## src/rtl/pdp8_pkg.sv

```systemverilog
// pdp8_pkg: shared memory geometry and arbiter state encoding for the PDP-8 core.
package pdp8_pkg;

   localparam int PDP8_ADDR_WIDTH = 12;
   localparam int PDP8_DATA_WIDTH = 12;

   typedef enum logic [2:0] {
      IDLE,
      IFU_RD,
      EXEC_RD,
      EXEC_WR,
      RESP
   } arb_state_e;

endpackage

```

## src/rtl/pdp8_mem_arbiter.sv

```systemverilog
// pdp8_mem_arbiter: shares one single-port memory between instruction fetch and execute.
// Grant is decided combinationally in IDLE, so an uncontested request strobes memory the same cycle.
module pdp8_mem_arbiter
   import pdp8_pkg::*;
#(
   parameter int ADDR_WIDTH = PDP8_ADDR_WIDTH,
   parameter int DATA_WIDTH = PDP8_DATA_WIDTH,
   parameter int MAX_WAIT   = 4
) (
   input  logic                  clk,
   input  logic                  reset_n,
   input  logic                  ifu_rd_req,
   input  logic [ADDR_WIDTH-1:0] ifu_rd_addr,
   output logic [DATA_WIDTH-1:0] ifu_rd_data,
   output logic                  ifu_rd_valid,
   input  logic                  exec_rd_req,
   input  logic [ADDR_WIDTH-1:0] exec_rd_addr,
   output logic [DATA_WIDTH-1:0] exec_rd_data,
   output logic                  exec_rd_valid,
   input  logic                  exec_wr_req,
   input  logic [ADDR_WIDTH-1:0] exec_wr_addr,
   input  logic [DATA_WIDTH-1:0] exec_wr_data,
   output logic                  exec_wr_done,
   output logic                  mem_req,
   output logic                  mem_we,
   output logic [ADDR_WIDTH-1:0] mem_addr,
   output logic [DATA_WIDTH-1:0] mem_wdata,
   input  logic [DATA_WIDTH-1:0] mem_rdata
);

   localparam int CW = $clog2(MAX_WAIT + 1);

   arb_state_e    state;
   logic [CW-1:0] wait_cnt;
   logic          idle, starved, ifu_win, grant_ifu, grant_rd, grant_wr;

   // Gating with reset_n keeps the memory strobe quiet while reset is held.
   always_comb begin
      idle      = reset_n && state == IDLE;
      starved   = wait_cnt == CW'(MAX_WAIT);
      ifu_win   = ifu_rd_req && (starved || !(exec_wr_req || exec_rd_req));
      grant_ifu = idle && ifu_win;
      grant_wr  = idle && !ifu_win && exec_wr_req;
      grant_rd  = idle && !ifu_win && !exec_wr_req && exec_rd_req;
      mem_req   = grant_ifu || grant_wr || grant_rd;
      mem_we    = grant_wr;
      mem_addr  = grant_wr ? exec_wr_addr : grant_rd ? exec_rd_addr : grant_ifu ? ifu_rd_addr : '0;
      mem_wdata = grant_wr ? exec_wr_data : '0;
   end

   always_ff @(posedge clk) begin
      if (!reset_n) begin
         state         <= IDLE;
         wait_cnt      <= '0;
         ifu_rd_data   <= '0;
         exec_rd_data  <= '0;
         ifu_rd_valid  <= 1'b0;
         exec_rd_valid <= 1'b0;
         exec_wr_done  <= 1'b0;
      end else begin
         ifu_rd_valid  <= 1'b0;
         exec_rd_valid <= 1'b0;
         exec_wr_done  <= 1'b0;
         wait_cnt      <= (!ifu_rd_req || grant_ifu) ? '0 :
                          (state == IDLE && !starved) ? wait_cnt + 1'b1 : wait_cnt;
         case (state)
            IDLE:    state <= grant_wr ? EXEC_WR : grant_rd ? EXEC_RD : grant_ifu ? IFU_RD : IDLE;
            IFU_RD: begin
               ifu_rd_data  <= mem_rdata;
               ifu_rd_valid <= 1'b1;
               state        <= RESP;
            end
            EXEC_RD: begin
               exec_rd_data  <= mem_rdata;
               exec_rd_valid <= 1'b1;
               state         <= RESP;
            end
            EXEC_WR: begin
               exec_wr_done <= 1'b1;
               state        <= RESP;
            end
            default: state <= IDLE;
         endcase
      end
   end

endmodule
```

## config.mk

```make
export PLATFORM = asap7
export DESIGN_NAME = pdp8_mem_arbiter
export DESIGN_NICKNAME = d
export VERILOG_FILES = /design/src/rtl/pdp8_pkg.sv /design/src/rtl/pdp8_mem_arbiter.sv
export SDC_FILE = /design/constraint.sdc
export NUM_CORES = 1
export LEC_CHECK = 0
export BUFFER_PORTS_ARGS = -buffer_cell BUFx2_ASAP7_75t_R
export CORE_MARGIN = 2.5
export CORE_UTILIZATION = 46
export CORNER = BC
export DETAILED_ROUTE_END_ITERATION = 16
export PLACE_DENSITY = 0.78
export SETUP_SLACK_MARGIN = 2.0
export SYNTH_ARGS = -nofsm -noshare
export SYNTH_HDL_FRONTEND = slang
export SYNTH_SLANG_ARGS = --single-unit
```

## constraint.sdc

```tcl
# times in ps, capacitances in fF
create_clock -name clk -period 190 [get_ports clk]
set_input_delay 9.5 -clock clk [delete_from_list [all_inputs] [get_ports clk]]
set_output_delay 9.5 -clock clk [all_outputs]
set_load 1 [all_outputs]
```

## asap7_excerpts/config.mk

```make
# Some lines of asap7/config.mk
# The design's config.mk overrides what is set with ?=.
export DONT_USE_CELLS          = *x1p*_ASAP7* *xp*_ASAP7*
export DONT_USE_CELLS          += SDF* ICG*
export MIN_ROUTING_LAYER       ?= M2
export MIN_CLK_ROUTING_LAYER   ?= M4
export MAX_ROUTING_LAYER       ?= M7
```

## asap7_excerpts/tech.lef

```lef
# Some lines of asap7/lef/asap7_tech_1x_201209.lef
LAYER M1
  TYPE ROUTING ;
  DIRECTION VERTICAL ;
  PITCH 0.036 ;
  WIDTH 0.018 ;
END M1
LAYER M2
  TYPE ROUTING ;
  DIRECTION HORIZONTAL ;
  WIDTH 0.018 ;
  PITCH 0.045 0.036 ;
END M2
LAYER M3
  TYPE ROUTING ;
  DIRECTION VERTICAL ;
  PITCH 0.036 ;
  WIDTH 0.018 ;
END M3
LAYER M4
  TYPE ROUTING ;
  DIRECTION HORIZONTAL ;
  PITCH 0.048 ;
  WIDTH 0.024 ;
END M4
LAYER M5
  TYPE ROUTING ;
  DIRECTION VERTICAL ;
  PITCH 0.048 ;
  WIDTH 0.024 ;
END M5
LAYER M6
  TYPE ROUTING ;
  DIRECTION HORIZONTAL ;
  PITCH 0.064 ;
  WIDTH 0.032 ;
END M6
LAYER M7
  TYPE ROUTING ;
  DIRECTION VERTICAL ;
  PITCH 0.064 ;
  WIDTH 0.032 ;
  TYPE ROUTING ;
  DIRECTION VERTICAL ;
END M7
# Some lines of asap7/lef/asap7sc7p5t_28_R_1x_220121a.lef
SITE asap7sc7p5t
  CLASS CORE ;
  SIZE 0.054 BY 0.270 ;
END asap7sc7p5t
```

## asap7_excerpts/setRC.tcl

```tcl
# Some lines of asap7/setRC.tcl
# Resistance in kohm and capacitance in fF, per um of wire. Final timing uses extracted values instead.
set_layer_rc -layer M2 -resistance 4.62311E-02 -capacitance 1.84542E-01
set_layer_rc -layer M3 -resistance 3.63251E-02 -capacitance 1.53955E-01
set_layer_rc -layer M4 -resistance 2.03083E-02 -capacitance 1.89434E-01
set_layer_rc -layer M5 -resistance 1.93005E-02 -capacitance 1.71593E-01
set_layer_rc -layer M6 -resistance 1.18619E-02 -capacitance 1.76146E-01
set_layer_rc -layer M7 -resistance 1.25311E-02 -capacitance 1.47030E-01
set_wire_rc -signal -resistance 3.23151E-02 -capacitance 1.73323E-01
set_wire_rc -clock -resistance 5.13971E-02 -capacitance 1.44549E-01
```

## asap7_excerpts/cells.lib

```liberty
/* Parts of the Liberty data used for synthesis and timing (excerpt, values as in the source).
   Cells: for some kinds of gate, the type with the most instances after synthesis of run 1. It also
   covers part of the worst setup path after synthesis of run 1. Some of that path's arcs have their
   delay table, in full. Of an arc's conditions, only those that set its delay on the path are kept.
   All files have the units and conditions of the first. Other cells, attributes and tables are
   omitted. */
/* asap7/lib/NLDM/asap7sc7p5t_AO_RVT_FF_nldm_211120.lib.gz */
library (asap7sc7p5t_AO_RVT_FF_nldm_211120) {
  delay_model : table_lookup;
  capacitive_load_unit (1,ff);
  leakage_power_unit : "1pW";
  time_unit : "1ps";
  voltage_unit : "1V";
  nom_temperature : 0;
  nom_voltage : 0.77;
  operating_conditions (PVT_0P77V_0C) {
    process : 1;
    temperature : 0;
    voltage : 0.77;
  }
  lu_table_template (delay_template_7x7_x1) {
    variable_1 : input_net_transition;
    variable_2 : total_output_net_capacitance;
  }
  cell (AO33x2_ASAP7_75t_R) {
    area : 0.1458;
    pin (Y) {
      direction : output;
      function : "(A1 * A2 * A3) + (B1 * B2 * B3)";
      timing () {
        related_pin : "B1";
        timing_sense : positive_unate;
        timing_type : combinational;
        when : "(A1 * A2 * !A3 * B2 * B3)";
        cell_fall (delay_template_7x7_x1) {
          index_1 ("5, 10, 20, 40, 80, 160, 320");
          index_2 ("1.44, 2.88, 5.76, 11.52, 23.04, 46.08, 92.16");
          values ( \
            "27.2488, 30.1727, 34.899, 42.7978, 56.9249, 83.9529, 137.487", \
            "28.4671, 31.4272, 36.1744, 44.0624, 58.1903, 85.2243, 138.759", \
            "31.3055, 34.2609, 39.0152, 46.9139, 61.0524, 88.0689, 141.618", \
            "37.7386, 40.7196, 45.4057, 53.2168, 67.3402, 94.3669, 148.04", \
            "47.4936, 50.5906, 55.469, 63.4945, 77.7286, 104.687, 157.826", \
            "61.3048, 64.7659, 69.9613, 78.167, 92.4443, 119.622, 173.208", \
            "81.2271, 85.0235, 90.5851, 99.4813, 114.098, 141.251, 194.856" \
          );
        }
      }
    }
    pin (A1) {
      direction : input;
      capacitance : 0.545852;
    }
    pin (A2) {
      direction : input;
      capacitance : 0.48147;
    }
    pin (A3) {
      direction : input;
      capacitance : 0.514887;
    }
    pin (B1) {
      direction : input;
      capacitance : 0.579361;
    }
    pin (B2) {
      direction : input;
      capacitance : 0.521092;
    }
    pin (B3) {
      direction : input;
      capacitance : 0.542474;
    }
  }
}
/* asap7/lib/NLDM/asap7sc7p5t_INVBUF_RVT_FF_nldm_220122.lib.gz */
library (asap7sc7p5t_INVBUF_RVT_FF_nldm_211120) {
  lu_table_template (delay_template_7x7_x1) {
    variable_1 : input_net_transition;
    variable_2 : total_output_net_capacitance;
  }
  cell (BUFx6f_ASAP7_75t_R) {
    area : 0.1458;
    pin (Y) {
      direction : output;
      function : "A";
      timing () {
        related_pin : "A";
        timing_sense : positive_unate;
        timing_type : combinational;
        cell_fall (delay_template_7x7_x1) {
          index_1 ("5, 10, 20, 40, 80, 160, 320");
          index_2 ("2.88, 5.76, 11.52, 23.04, 46.08, 92.16, 184.32");
          values ( \
            "11.6621, 13.293, 16.0337, 20.8956, 30.1405, 48.369, 84.7359", \
            "13.3651, 14.9841, 17.745, 22.5971, 31.841, 50.0699, 86.4332", \
            "16.4406, 18.0847, 20.795, 25.6444, 34.9128, 53.1437, 89.5148", \
            "20.8547, 22.59, 25.426, 30.38, 39.6808, 57.9089, 94.2168", \
            "27.0463, 28.9333, 31.9833, 37.1106, 46.4456, 64.7215, 101.006", \
            "35.7222, 37.8226, 41.1084, 46.4533, 55.8543, 74.0139, 110.301", \
            "48.2373, 50.5824, 54.2681, 60.1279, 69.7688, 87.9994, 124.265" \
          );
        }
      }
    }
    pin (A) {
      direction : input;
      capacitance : 1.33316;
    }
  }
  cell (INVx1_ASAP7_75t_R) {
    area : 0.04374;
    leakage_power () {
      value : 32.6162;
    }
    pin (Y) {
      direction : output;
      function : "!A";
    }
    pin (A) {
      direction : input;
      capacitance : 0.683716;
    }
  }
}
/* asap7/lib/NLDM/asap7sc7p5t_SIMPLE_RVT_FF_nldm_211120.lib.gz */
library (asap7sc7p5t_SIMPLE_RVT_FF_nldm_250407) {
  lu_table_template (delay_template_7x7) {
    variable_1 : input_net_transition;
    variable_2 : total_output_net_capacitance;
  }
  cell (AND3x1_ASAP7_75t_R) {
    area : 0.08748;
    cell_leakage_power : 64.4823;
    leakage_power () {
      value : 64.4823;
    }
    pin (Y) {
      direction : output;
      function : "(A * B * C)";
    }
    pin (A) {
      direction : input;
      capacitance : 0.653322;
    }
    pin (B) {
      direction : input;
      capacitance : 0.612447;
    }
    pin (C) {
      direction : input;
      capacitance : 0.645417;
    }
  }
  cell (NAND2x2_ASAP7_75t_R) {
    area : 0.1458;
    pin (Y) {
      direction : output;
      function : "(!A) + (!B)";
      timing () {
        related_pin : "A";
        timing_sense : negative_unate;
        timing_type : combinational;
        cell_rise (delay_template_7x7) {
          index_1 ("5, 10, 20, 40, 80, 160, 320");
          index_2 ("1.44, 2.88, 5.76, 11.52, 23.04, 46.08, 92.16");
          values ( \
            "7.70223, 9.71987, 13.6363, 21.3366, 36.6264, 67.135, 128.084", \
            "9.34862, 11.3785, 15.3199, 23.0438, 38.3531, 68.8662, 129.848", \
            "12.2252, 14.6549, 18.7669, 26.515, 41.8539, 72.3806, 133.367", \
            "16.3774, 19.5022, 24.8643, 33.517, 48.88, 79.4439, 140.475", \
            "22.4811, 26.5498, 33.5988, 44.9362, 62.9085, 93.5507, 154.657", \
            "31.7285, 37.1278, 46.3945, 61.2255, 84.9883, 121.485, 183.076", \
            "46.8582, 53.7978, 65.5195, 85.1937, 116.415, 164.683, 238.864" \
          );
        }
      }
    }
    pin (A) {
      direction : input;
      capacitance : 2.09909;
    }
    pin (B) {
      direction : input;
      capacitance : 2.22176;
    }
  }
}
/* asap7/lib/NLDM/asap7sc7p5t_SEQ_RVT_FF_nldm_220123.lib */
library (asap7sc7p5t_SEQ_RVT_FF_nldm_220123) {
  cell (DFFHQNx1_ASAP7_75t_R) {
    area : 0.2916;
    leakage_power () {
      value : 150.698;
    }
    pin (QN) {
      direction : output;
      function : "IQN";
    }
    pin (CLK) {
      direction : input;
      capacitance : 0.52201;
    }
    pin (D) {
      direction : input;
      capacitance : 0.62135;
    }
    ff (IQN,IQNN) {
      clocked_on : "CLK";
      next_state : "!D";
    }
  }
}
```

Word level (Yosys, flattened, before mapping)
Index checks and enable logic that the tools add are counted.
Cells by class
  $add $sub $neg: 1
  multiplexer cells: 11
  shift operators: 0
  eq/ne operators: 4
  magnitude comparators: 0
  divide/modulo/power cells: 0
  reduce and logical (&&, ||, !) cells: 21
  multipliers: 0
  bitwise operators: 1
Operators by type and width (number)
  $mux 12: 4
  $logic_and 1x1->1: 8
  $eq 3x2->1 const B: 2
  $pmux 3 s2: 1
  $logic_not 1->1: 5
  $logic_or 1x1->1: 5
  $mux 1: 4
  $mux 2: 2
  $add 3x1->3 const B: 1
  $eq 3x1->1 const B: 1
  $eq 3x3->1 const B: 1
  $logic_not 3->1: 1
  $reduce_or 3->1: 1
  $reduce_or 2->1: 1
  $not 1->1: 1
Word-level totals
  memories: 0
  logic and storage cells: 45
  RAM bits: 0
  flip-flop bits (word level): 33
  bits of input ports: 65
  ROM bits: 0
  output and inout port bits: 53
  latch bits: 0

Depth between registers and ports, before layout
Gate-level depths: netlist of run 1.
  depth in word-level cells: 11
  depth in mapped cells: 6
  gate-level depth less buffers: 4

Least setup slack after synthesis of run 1
OpenSTA, ideal clock, no wires.
  path kind: register -> register
  start: reg wait_cnt[0]
  end: reg wait_cnt[0]
  buffers on the path: 1
  data arrival time: 154.7 ps
  clock period less this slack: 170.1 ps
  cell stages (with the launch flop): 6
  setup time: 15.4 ps
  data required time: 174.6 ps
  slack: 19.9 ps
  cells stage by stage: DFFHQNx1 AND2x2 AO33x2 BUFx6f NAND2x2 AND4x2
On the way
  longest elaborated chain between the ends: 6
  elaborated cells on any way between the ends: 9
  those cells by class: add/sub: 1; eq/ne: 1; reduce/logical: 7
RTL lines
  from (decl): RTL line pdp8_mem_arbiter.sv:34  | logic [CW-1:0] wait_cnt;
  from (signal assigned): RTL line pdp8_mem_arbiter.sv:64  | wait_cnt <= (!ifu_rd_req || grant_ifu) ? '0 :
  $eq 3x3->1: RTL line pdp8_mem_arbiter.sv:40  | starved = wait_cnt == CW'(MAX_WAIT);
  $logic_or 1x1->1: RTL line pdp8_mem_arbiter.sv:41  | ifu_win = ifu_rd_req && (starved || !(exec_wr_req || exec_rd_req));
  $logic_and 1x1->1: RTL line pdp8_mem_arbiter.sv:41
  $logic_and 1x1->1: RTL line pdp8_mem_arbiter.sv:42  | grant_ifu = idle && ifu_win;
  $logic_or 1x1->1: RTL line pdp8_mem_arbiter.sv:64
  $reduce_or 2->1 (no source line)
Parallel ways exist; a longest one is shown, timed or not.
A chain may end at the register's enable or synchronous reset.

Worst setup path after layout of run 1
  start: reg wait_cnt[1]
  end: out mem_addr[4]
On the way
  longest elaborated chain between the ends: 9
  elaborated cells on any way between the ends: 12
  those cells by class: eq/ne: 1; mux: 3; reduce/logical: 8
RTL lines
  $eq 3x3->1 *: RTL line pdp8_mem_arbiter.sv:40
  $logic_or 1x1->1 *: RTL line pdp8_mem_arbiter.sv:41
  $logic_and 1x1->1 *: RTL line pdp8_mem_arbiter.sv:41
  $logic_not 1->1: RTL line pdp8_mem_arbiter.sv:43, pdp8_mem_arbiter.sv:44
  $logic_and 1x1->1: RTL line pdp8_mem_arbiter.sv:43, pdp8_mem_arbiter.sv:44
  $logic_and 1x1->1 (2 in series): RTL line pdp8_mem_arbiter.sv:44  | grant_rd = idle && !ifu_win && !exec_wr_req && exec_rd_req;
  $mux 12: RTL line pdp8_mem_arbiter.sv:47  | mem_addr = grant_wr ? exec_wr_addr : grant_rd ? exec_rd_addr : grant_ifu ? ifu_rd_addr : '0;
  $mux 12 *: RTL line pdp8_mem_arbiter.sv:47
  to (decl): RTL line pdp8_mem_arbiter.sv:26  | output logic [ADDR_WIDTH-1:0] mem_addr,
Every way passes the cells marked *; elsewhere a longest branch is shown, timed or not.

The excerpt's cells in the synthesized netlist of run 1
Instances and area
  AND3x1: number 40, area of all instances 3.499 µm²
  INVx1: number 36, area of all instances 1.575 µm²
  DFFHQNx1: number 33, area of all instances 9.623 µm²
  AO33x2: number 1, area of all instances 0.146 µm²
  BUFx6f: number 1, area of all instances 0.146 µm²
  NAND2x2: number 1, area of all instances 0.146 µm²
  other types (20): number 103, area of all instances 11.066 µm²
  total: number 215, area of all instances 26.200 µm²

Cell delays on the worst setup path before layout of run 1
OpenSTA, ideal clock, no wires.
Start of the path
  path kind: register -> register
  launch clock arrival: 0.0 ps
Arcs
  DFFHQNx1: timing arc CLK -> QN, edge in and out rise -> fall, input slew 0.0 ps, output load 5.18 fF, cell delay 47.1 ps
  AND2x2: timing arc A -> Y, edge in and out fall -> fall, input slew 35.5 ps, output load 0.58 fF, cell delay 22.5 ps
  AO33x2: timing arc B1 -> Y, edge in and out fall -> fall, input slew 6.2 ps, output load 4.34 fF, cell delay 32.9 ps
  BUFx6f: timing arc A -> Y, edge in and out fall -> fall, input slew 18.4 ps, output load 7.47 fF, cell delay 18.4 ps
  NAND2x2: timing arc A -> Y, edge in and out fall -> rise, input slew 10.0 ps, output load 1.22 fF, cell delay 9.0 ps
  AND4x2: timing arc C -> Y, edge in and out rise -> rise, input slew 9.6 ps, output load 0.62 fF, cell delay 24.8 ps
End of the path
  data arrival time: 154.7 ps
  data required time: 174.6 ps
  slack: 19.9 ps

==> summary.md, run 1 <==
| Metric | Value |
|---|---|
| Tightest Hold Check Type | `input pin to register` |
| First-pass GRT wire length | `between 1 and 1.5 mm` |
| Maximum number of pins on one net before global-route repair | `32` |
| PwrDens | `between 15000 and 20000 nW/µm²` |
| Clock buffer count from CTS | `5` |
| Most frequent cells in the layout | `BUFx2 (114), AND3x1 (40), INVx1 (35), BUFx3 (35), DFFHQNx1 (31)` |
| Register-to-Register Path Depth | `6` |
| Setup WS post-layout | `-15.7 ps` |
| Syn_nets | `280` |
| Final Cycle Share | `108%` |
| Failing checks | `setup timing` |
| Crit-path max cell delay | `between 40 and 50 ps` |
| Htree depth | `2` |
| Critical R2R Launch | `wait_cnt[1]` |
| Status | `finished with violations` |
| Post-DP HPWL | `658 µm` |
| RR Endpoint | `wait_cnt[2]` |
| Internal power | `0.517 mW` |
| Max frequency | `roughly 5 GHz` |
| Die Height | `about 13 µm` |
| Switching share of total power | `30.2%` |
| Tmin final | `between 200 and 250 ps` |
| Via-per-instance ratio | `6.15` |
| Die W | `12.5 µm` |
| Largest family of logic cells by synthesized area | `simple AND/OR/NAND/NOR gates` |
| RSZ-0062 raised after global routing | `yes` |
| Critical path origin | `wait_cnt[1]` |
| Area growth from synthesis to layout | `50.3%` |
| Dpl cell area | `approximately 35 µm²` |
| # clock sinks | `33` |
| Adder-Cell Fraction of Synth Area | `0%` |
| Clk Latency, worst-skew pair | `37 ps` |
| DIE AREA | `~160 µm²` |
| Clock Tree Root | `BUFx2` |
| Final hold vios | `0` |
| Final setup violation count | `25` |
| I/O Buffers | `117` |
| Via count | `2548` |
| Number of global-route vias before repair | `roughly 2500` |
| Slowest-stage cell, CP | `DFFHQNx2` |
| Clock share of power | `~20%` |
| Remaining Overflow, GRT | `0` |
| R2r setup slk | `20 ps` |
| MaxCap Viol Count | `0` |
| Worst-path clk slew | `23 ps` |
| Commonest non-fill, non-tap cell in the layout | `BUFx2` |
| Final GP Congestion | `around 0.52` |
| Antenna cells | `0` |
| Layout net count | `424` |
| Max Root-Sink Buffers | `2` |
| CP Depth | `5` |
| Gate count after technology mapping | `215` |
| Num ports | `roughly 120` |
| Critical path class | `register to primary output` |
| Post-Syn Area | `26.2 µm²` |
| Initial Util | `between 40% and 50%` |
| Switching pwr | `0.224 mW` |
| End point of the critical path | `mem_addr[4]` |
| Share of total power in combinational logic | `36.6%` |
| Number of remaining DRC errors | `0` |
| Core Util, Final | `72.0%` |
| Yosys reg bits | `33` |
| Startpoint Class | `register` |
| Design Area, Final | `39.4 µm²` |
| Worst hold margin | `approximately 2.8 ps` |
| Std cell rows | `27` |
| Pleak | `26.5 nW` |
| Largest cells by area after synthesis | `DFFHQNx1 (37%), AND3x1 (13%), OA211x2 (9.3%), NAND2x1 (7.0%), INVx1 (6.0%)` |
| Worst setup EP type | `primary output` |
| Cell taking the most area after synthesis | `DFFHQNx1` |
| Final Slew Violations | `0` |
| DP Worst Slack | `5.16 ps` |
| TritonCTS clock tree | `built` |
| Fraction of layout cells with a size suffix above 1 | `58.6%` |
| Crit path required time | `~180 ps` |
| DR iter-0 viols | `around 110` |
| First-pass detailed-route iteration total | `4` |
| XOR/XNOR share of the synthesized area | `0.612%` |
| Worst Path Max Fanout | `8` |
| Final wirelength | `a little under 900 µm` |
| Post-synthesis simple-gate area fraction | `27.8%` |
| Critical Path AT | `roughly 200 ps` |
| Compound-Gate Fraction of Synth Area | `21.8%` |
| VDD IR max | `roughly 3600 µV` |
| Post-synthesis sequential area ratio | `a little under two fifths` |
| Yosys warns | `1` |
| Post-Route Skew | `3.19 ps` |
| Routed length per instance | `2.09 µm` |
| Reg power frac | `43.4%` |
| Distinct cell type count after synthesis | `26` |
| Total GRT Usage | `under 10%` |
| Crit path buf inv count | `2` |
| Area share of the largest cell type after synthesis | `36.7%` |
| Crit-path leading delay family | `compound AO/OA/AOI/OAI gates` |
| Cell Chain, Critical Path | `BUFx6f > AO33x2 > AND3x1 > AO221x2 > BUFx3` |
| Slew margin rel. | `a little over four fifths` |
| Final antenna-violating net count | `0` |
| Slew @ Worst Pin | `approximately 49 ps` |
| Core area | `54.7 µm²` |
| Syn Area/Cell | `0.122 µm²` |
[power groups by stage]
| stage | Combinational [mW] | Sequential (mW) | Clock (mW) |
|---|---|---|---|
| finish | 0.271 | 0.321 | 0.148 |
| global route | 0.285 | 0.323 | 0.158 |
| CTS | 0.260 | 0.321 | 0.150 |
| detailed placement | 0.238 | 0.333 | 0 |
| global placement | 0.236 | 0.332 | 0 |
| floorplan | 0.157 | 0.333 | 0 |
[kinds of logic (layout without fill, tap and decap cells)]
family	after synthesis	in the layout
AO/OA/AOI/OAI	47	48
XOR/XNOR	1	1
buffers and inverters	54	197
flip-flops	33	33
AND/OR/NAND/NOR	80	81
[synthesized netlist by cell type, drive strengths merged]
| cell type | count |
|---|---|
| AND4 | 7 |
| NOR2 | 2 |
| AO21 | 7 |
| AO33 | 1 |
| INV | 36 |
| AND3 | 40 |
| OA211 | 21 |
| XNOR2 | 1 |
| OR5 | 1 |
| AND2 | 4 |
| OR3 | 3 |
| OR2 | 1 |
| OA33 | 1 |
| OA21 | 5 |
| DFFHQN | 33 |
| NAND2 | 22 |
| BUF | 18 |
| AO221 | 12 |
[worst min-delay path, delay by kind of cell]
| family | cells | cell delay, ps |
|---|---|---|
| buf+inv | 2 | 23 |
| compound gates | 1 | 21 |
[through the flow]
stage / total power [mW] / std cells / TNS, ps
global route: 0.767 / 414 / -332
detailed placement: 0.570 / 377 / 0
finish: 0.740 / 414 / -187
global placement: 0.569 / 377 / 0
floorplan: 0.490 / 215 / 0
CTS: 0.732 / 408 / -369
[worst min path at each step]
stage	startpoint	to	slack, ps	depth (start not counted)
after detailed placement	mem_rdata[11]	ifu_rd_data[11]	28	2
after CTS	mem_rdata[4]	ifu_rd_data[4]	2	3
after global placement	mem_rdata[11]	ifu_rd_data[11]	28	2
after floorplan	ifu_rd_req	wait_cnt[1]	10	1
final	mem_rdata[4]	ifu_rd_data[4]	3	3
after global routing	mem_rdata[4]	ifu_rd_data[4]	0.3	3
[what timing repair did]
action,in CTS,in global routing
pin swaps,10,15
hold buffers,17,0
setup buffers,3,4
resized for setup,18,30
endpoints found under the hold margin,27,0
gates cloned,3,2
endpoints found under the setup margin,26,26
[sequential cells by signal, summed over array words and instances (netlist names)]
| register | count |
|---|---|
| exec_rd_data | 12 |
| ifu_rd_data | 12 |
| state | 3 |
| wait_cnt | 3 |
| exec_rd_valid | 1 |
| exec_wr_done | 1 |
| ifu_rd_valid | 1 |
[routing by layer]
layer  share of wire (%)  track usage (%)  up-vias  wire (µm)
M1                     -                -     1042          -
M2                    32             10.5     1255        281
M3                    37             10.1      198        320
M4                    25             8.64       53        213
M5                   5.8             2.67        0         50
M6                     0                0        0          0
M7                     0                0        -          0
[cell type report]
| type | instances | area [µm²] |
|---|---|---|
| multi-input cells | 130 | 13.6 |
| flip-flops and latches | 33 | 9.65 |
| well taps | 54 | 1.57 |
| clock buffers | 7 | 0.554 |
| fillers | 326 | 15.3 |
| repair buffers | 153 | 12.4 |
| inverters | 36 | 1.59 |
| clock inverters | 1 | 0.0729 |
Note: power is estimated with default switching activity, not from simulation.
==> run 2, diff against run 1 <==
- BUFFER_PORTS_ARGS: -buffer_cell BUFx2_ASAP7_75t_R -> -buffer_cell BUFx3_ASAP7_75t_R
==> run 2 against run 1 <==
  * The run still ends with setup timing unresolved
  * Hold slack got worse by 0.091 ps
  * Clock power rose by 5%
  * Fmax rose by 0.17%
  * Register-to-register slack got worse by 2 ps
  * Sequential power barely moved
  * Die area did not move
  * Setup slack improved by 0.35 ps
  * Total power rose by 3.6%
==> summary.md, run 2 (same netlist as run 1, synthesis figures left out) <==
| Metric | Value |
|---|---|
| Final Cycle Share | `108%` |
| PwrDens | `between 15000 and 20000 nW/µm²` |
| Switching share of total power | `28.5%` |
| Reg power frac | `41.9%` |
| Pleak | `between 20 and 30 nW` |
| Final setup violation count | `26` |
| Switching pwr | `0.219 mW` |
| Crit path required time | `181 ps` |
| Via-per-instance ratio | `6.38` |
| Setup WS post-layout | `-15.4 ps` |
| Htree depth | `2` |
| Antenna cells | `0` |
| Clock Tree Root | `BUFx2` |
| Worst Path Max Fanout | `8` |
| Final Slew Violations | `0` |
| Core area | `54.7 µm²` |
| Pwr Total | `0.767 mW` |
| Max frequency | `4.87 GHz` |
| Most frequent cells in the layout | `BUFx3 (129), AND3x1 (40), INVx1 (36)` |
| # clock sinks | `33` |
| Via count | `2641` |
| Critical Path AT | `196 ps` |
| Remaining Overflow, GRT | `0` |
| DR iter-0 viols | `85` |
| VDD IR max | `4630 µV` |
| Critical path class | `register to primary output` |
| Total GRT Usage | `6.53%` |
| Dpl cell area | `37.1 µm²` |
| Max Root-Sink Buffers | `2` |
| Num ports | `118` |
| Worst-path clk slew | `about 21 ps` |
| Share of total power in combinational logic | `a little under two fifths` |
| DIE AREA | `157 µm²` |
| Clock buffer count from CTS | `5` |
| I/O Buffers | `~120` |
| Worst hold margin | `between 2 and 3 ps` |
| Final wirelength | `slightly below 900 µm` |
| Initial Util | `47.9%` |
| Slew @ Worst Pin | `~54 ps` |
| Final hold vios | `0` |
| Final GP Congestion | `0.526` |
| Clk Latency, worst-skew pair | `37 ps` |
| Die W | `12.5 µm` |
| Internal power | `0.548 mW` |
| Std cell rows | `27` |
| Clock share of power | `20.2%` |
| Top flop regs | `exec_rd_data: 12 flops, ifu_rd_data: 12 flops` |
| Number of remaining DRC errors | `0` |
| Layout net count | `426` |
| Design Area, Final | `40.6 µm²` |
| Area growth from synthesis to layout | `55.0%` |
| Routed length per instance | `2.13 µm` |
| Maximum number of pins on one net before global-route repair | `32` |
| Die Height | `12.5 µm` |
| First-pass GRT wire length | `1.33 mm` |
| Startpoint Class | `register` |
| R2r setup slk | `about 18 ps` |
| Worst setup EP type | `primary output` |
| Slew margin rel. | `between 80% and 90%` |
| Tmin final | `205 ps` |
| Failing checks | `setup timing` |
| Number of global-route vias before repair | `around 2500` |
| Placed insts | `377` |
| Final antenna-violating net count | `0` |
| # fillers | `308` |
| MaxCap Viol Count | `0` |
| Commonest non-fill, non-tap cell in the layout | `BUFx3` |
| Post-DP HPWL | `slightly below 700 µm` |
| TritonCTS clock tree | `built` |
| Final non-filler cell total | `414` |
| RSZ-0062 raised after global routing | `yes` |
| Post-Route Skew | `2.63 ps` |
| Status | `finished with violations` |
| Tightest Hold Check Type | `input pin to register` |
| First-pass detailed-route iteration total | `4` |
| Fraction of layout cells with a size suffix above 1 | `58.3%` |
==> run 2: cell types whose count changed in the layout (fill, tap and decap cells not counted), sizes merged <==
cell and delta:
BUF +1, INV -1
==> run 2: area by class of cell <==
cell class,count,area [µm²],share of cell area (%)
flip-flops and latches,33,9.65,23.8
repair buffers,155,13.6,33.6
well taps,54,1.57,3.88
inverters,36,1.57,3.88
multi-input cells,130,13.6,33.4
clock buffers,6,0.598,1.47
==> run 2: worst paths after layout <==
check,to,from,depth (start not counted)
max,mem_addr[5],wait_cnt[0],5
min,exec_rd_data[9],mem_rdata[9],3
max reg2reg,wait_cnt[2],wait_cnt[1],6
min reg2reg,exec_wr_done,state[2],2
==> run 2: routing by layer <==
| layer | wire length, µm | GRT usage (%) |
|---|---|---|
| M7 | 0 | 0 |
| M6 | 0 | 0 |
| M5 | 53 | 2.72 |
| M4 | 231 | 9.11 |
| M3 | 327 | 10.6 |
| M2 | 268 | 10.4 |
==> run 2: worst max-delay path, cell delays in order, from the launching register on <==
cell	delay, ps
DFFHQNx2	49
AND2x4	18
AO33x2	37
AND3x1	16
AO221x2	24
BUFx3	13
==> run 2: per-stage QoR <==
stage	util [%]	TNS, ps	setup slack (ps)
2_1_floorplan	-	0	19.9
3_3_place_gp	67.8	0	6.75
3_5_place_dp	67.8	0	6.02
4_1_cts	73.5	-300	-13.9
5_1_grt	74.2	-402	-20.2
6_report	74.2	-254	-15.4
==> run 2: power by group through the flow <==
stage | clock network [mW] | logic, mW | registers [mW]
finish | 0.155 | 0.291 | 0.322
global route | 0.163 | 0.304 | 0.323
CTS | 0.156 | 0.287 | 0.322
detailed placement | 0 | 0.265 | 0.333
global placement | 0 | 0.263 | 0.332
floorplan | 0 | 0.157 | 0.333
==> run 2: timing repair <==
item                       CTS  global route
hold endpoints to repair    27             1
resized for setup           11             2
hold buffers                18             1
pin swaps                   10             5
gates cloned                 4             0
setup buffers                5             3
setup endpoints to repair   25            25
==> run 3, diff against run 2 <==
- CELL_PAD_IN_SITES_DETAIL_PLACEMENT: unset -> 0
- CELL_PAD_IN_SITES_GLOBAL_PLACEMENT: unset -> 1
- CORE_UTILIZATION: 46 -> 33
- PLACE_DENSITY: 0.78 -> 0.77
==> run 3 against run 2 <==
  * The flow still finishes with violations (setup timing)
  * Routed wire length up 3.1%
  * Clock power rose by 30%
  * Critical path depth stayed put
  * Via count is 1.0% lower
  * Register-to-register slack worse by 8 ps
  * Final cell count is 3.9% higher
  * Hold slack worse by 0.97 ps
  * Sequential power is essentially flat
  * Clock-buffer cell count is 2 higher
  * Non-clock buffer count increased by 4
  * First-iteration DRC count shrank 2.4%
  * Largest cell class unchanged
==> summary.md, run 3 (same netlist as run 1, synthesis figures left out) <==
| Metric | Value |
|---|---|
| Area growth from synthesis to layout | `58.5%` |
| Total GRT Usage | `around 5.5%` |
| Clock Tree Root | `BUFx2` |
| Switching pwr | `~0.22 mW` |
| Maximum number of pins on one net before global-route repair | `32` |
| Num ports | `roughly 120` |
| Max Root-Sink Buffers | `2` |
| Final wirelength | `approximately 910 µm` |
| Via-per-instance ratio | `6.08` |
| First-pass GRT wire length | `~1.4 mm` |
| Initial Util | `34.2%` |
| Tightest Hold Check Type | `input pin to register` |
| Post-Route Skew | `2.68 ps` |
| Setup WS post-layout | `-13.6 ps` |
| WL M3 | `378 µm` |
| Die W | `about 14 µm` |
| Internal power | `0.592 mW` |
| Core area | `~77 µm²` |
| Design Area, Final | `41.5 µm²` |
| Top flop regs | `exec_rd_data: 12 flops, ifu_rd_data: 12 flops` |
| Crit path buf inv count | `1` |
| DR iter-0 viols | `83` |
| Final GP Congestion | `0.515` |
| Startpoint Class | `register` |
| Setup TNS | `-136 ps` |
| Clock buffer count from CTS | `5` |
| First-pass detailed-route iteration total | `4` |
| # fillers | `455` |
| WL M2 | `265 µm` |
| Slowest-stage cell, CP | `DFFHQNx1` |
| Htree depth | `2` |
| Critical R2R Launch | `wait_cnt[0]` |
| Status | `finished with violations` |
| Critical path class | `register to primary output` |
| Hold depth | `3` |
| Routed length per instance | `2.11 µm` |
| Worst-path clk slew | `roughly 23 ps` |
| Number of global-route vias before repair | `around 2500` |
| Commonest non-fill, non-tap cell in the layout | `BUFx3` |
| Crit-path leading delay family | `compound AO/OA/AOI/OAI gates` |
| Post-DP HPWL | `between 700 and 800 µm` |
| TritonCTS clock tree | `built` |
| Std cell rows | `32` |
| Pleak | `29.1 nW` |
| Dpl cell area | `37.3 µm²` |
| Die Height | `~14 µm` |
| Via count | `2614` |
| Clk Latency, worst-skew pair | `37 ps` |
| Layout net count | `430` |
| Switching share of total power | `27.3%` |
| Final antenna-violating net count | `0` |
| Register-to-Register Path Depth | `7` |
| Share of total power in combinational logic | `36.0%` |
| Max frequency | `4.91 GHz` |
| Cell Chain, Critical Path | `AND2x2 > AO33x2 > AND3x1 > AO221x2 > BUFx3` |
| Final non-filler cell total | `430` |
| Crit-path max cell delay | `44 ps` |
| I/O Buffers | `117` |
| Number of remaining DRC errors | `0` |
| Crit path required time | `approximately 180 ps` |
| Reg area | `slightly below 10 µm²` |
| Slew margin rel. | `83.4%` |
| Critical Path AT | `between 150 and 200 ps` |
| RR Endpoint | `wait_cnt[2]` |
| Final hold vios | `0` |
| DIE AREA | `193 µm²` |
| Remaining Overflow, GRT | `0` |
| Combined area of the multi-input logic cells | `around 14 µm²` |
| Final Cycle Share | `107%` |
| Reg power frac | `39.4%` |
| Antenna cells | `0` |
| Tmin final | `204 ps` |
| M4 WL | `approximately 130 µm` |
| MaxCap Viol Count | `0` |
| Core Util, Final | `a little over half` |
| Worst Path Max Fanout | `8` |
| # clock sinks | `33` |
| R2r setup slk | `10 ps` |
| Final setup violation count | `24` |
| Slew @ Worst Pin | `roughly 53 ps` |
| Placed insts | `slightly below 400` |
| RSZ-0062 raised after global routing | `yes` |
| Clock share of power | `24.7%` |
| VDD IR max | `4370 µV` |
| Most frequent cells in the layout | `BUFx3 (133), AND3x1 (40), INVx1 (36)` |
| Hold Crit Endpoint | `ifu_rd_data[3]` |
| Final Slew Violations | `0` |
| PwrDens | `just under 20000 nW/µm²` |
| Worst setup EP type | `primary output` |
| Worst hold margin | `1.75 ps` |
| Failing checks | `setup timing` |
| Fraction of layout cells with a size suffix above 1 | `between 50% and 60%` |
| Worst Hold Launch | `mem_rdata[3]` |
==> run 3: power by group through the flow <==
stage / sequential [mW] / combinational, mW / clock, mW
finish: 0.320 / 0.293 / 0.201
global route: 0.322 / 0.308 / 0.212
CTS: 0.321 / 0.292 / 0.205
detailed placement: 0.333 / 0.263 / 0
global placement: 0.332 / 0.263 / 0
floorplan: 0.333 / 0.157 / 0
==> run 3: worst max path at each step <==
stage / start / to / slack (ps) / cells after the start
after floorplan: wait_cnt[0] / wait_cnt[0] / 20 / 5
after global placement: wait_cnt[1] / mem_addr[10] / 16 / 5
after detailed placement: wait_cnt[1] / mem_addr[6] / 14 / 5
after CTS: wait_cnt[0] / mem_addr[10] / -14 / 5
after global routing: wait_cnt[0] / mem_addr[5] / -19 / 5
final: wait_cnt[0] / mem_addr[9] / -14 / 5
==> run 3: worst register-to-register path, stage by stage, from the launching register on <==
cell      delay (ps)
DFFHQNx1          44
AND2x2            20
AO33x2            34
BUFx3             17
BUFx3             13
BUFx3             14
NAND2x2            9
AND4x2            25
==> run 3: per-layer routing <==
layer | vias up | track usage (%) | part of all wire (%)
M2 | 1285 | 8.52 | 29
M6 | 0 | 0 | 0
M5 | 0 | 4.83 | 15
M1 | 1054 | - | -
M4 | 86 | 4.09 | 14
M7 | - | 0 | 0
M3 | 189 | 9.92 | 42
==> run 3: through the flow <==
| step | setup WS (ps) | total power [mW] |
|---|---|---|
| 2_1_floorplan | 19.9 | 0.490 |
| 3_3_place_gp | 15.5 | 0.596 |
| 3_5_place_dp | 13.6 | 0.596 |
| 4_1_cts | -13.8 | 0.817 |
| 5_1_grt | -19.0 | 0.842 |
| 6_report | -13.6 | 0.814 |
==> run 3: cell type report <==
cell class,count,share of cell area [%]
clock buffer,8,2.18
sequential,33,23.2
inverter,36,3.79
multi-input combinational,130,32.5
timing repair buffer,159,33.8
tap,64,4.49
==> run 3: what timing repair did <==
action	4_1_cts	5_1_grt
setup buffers	10	2
gates cloned	4	1
endpoints found under the setup margin	26	26
hold buffers	18	1
resized for setup	13	1
pin swaps	22	2
endpoints found under the hold margin	27	1
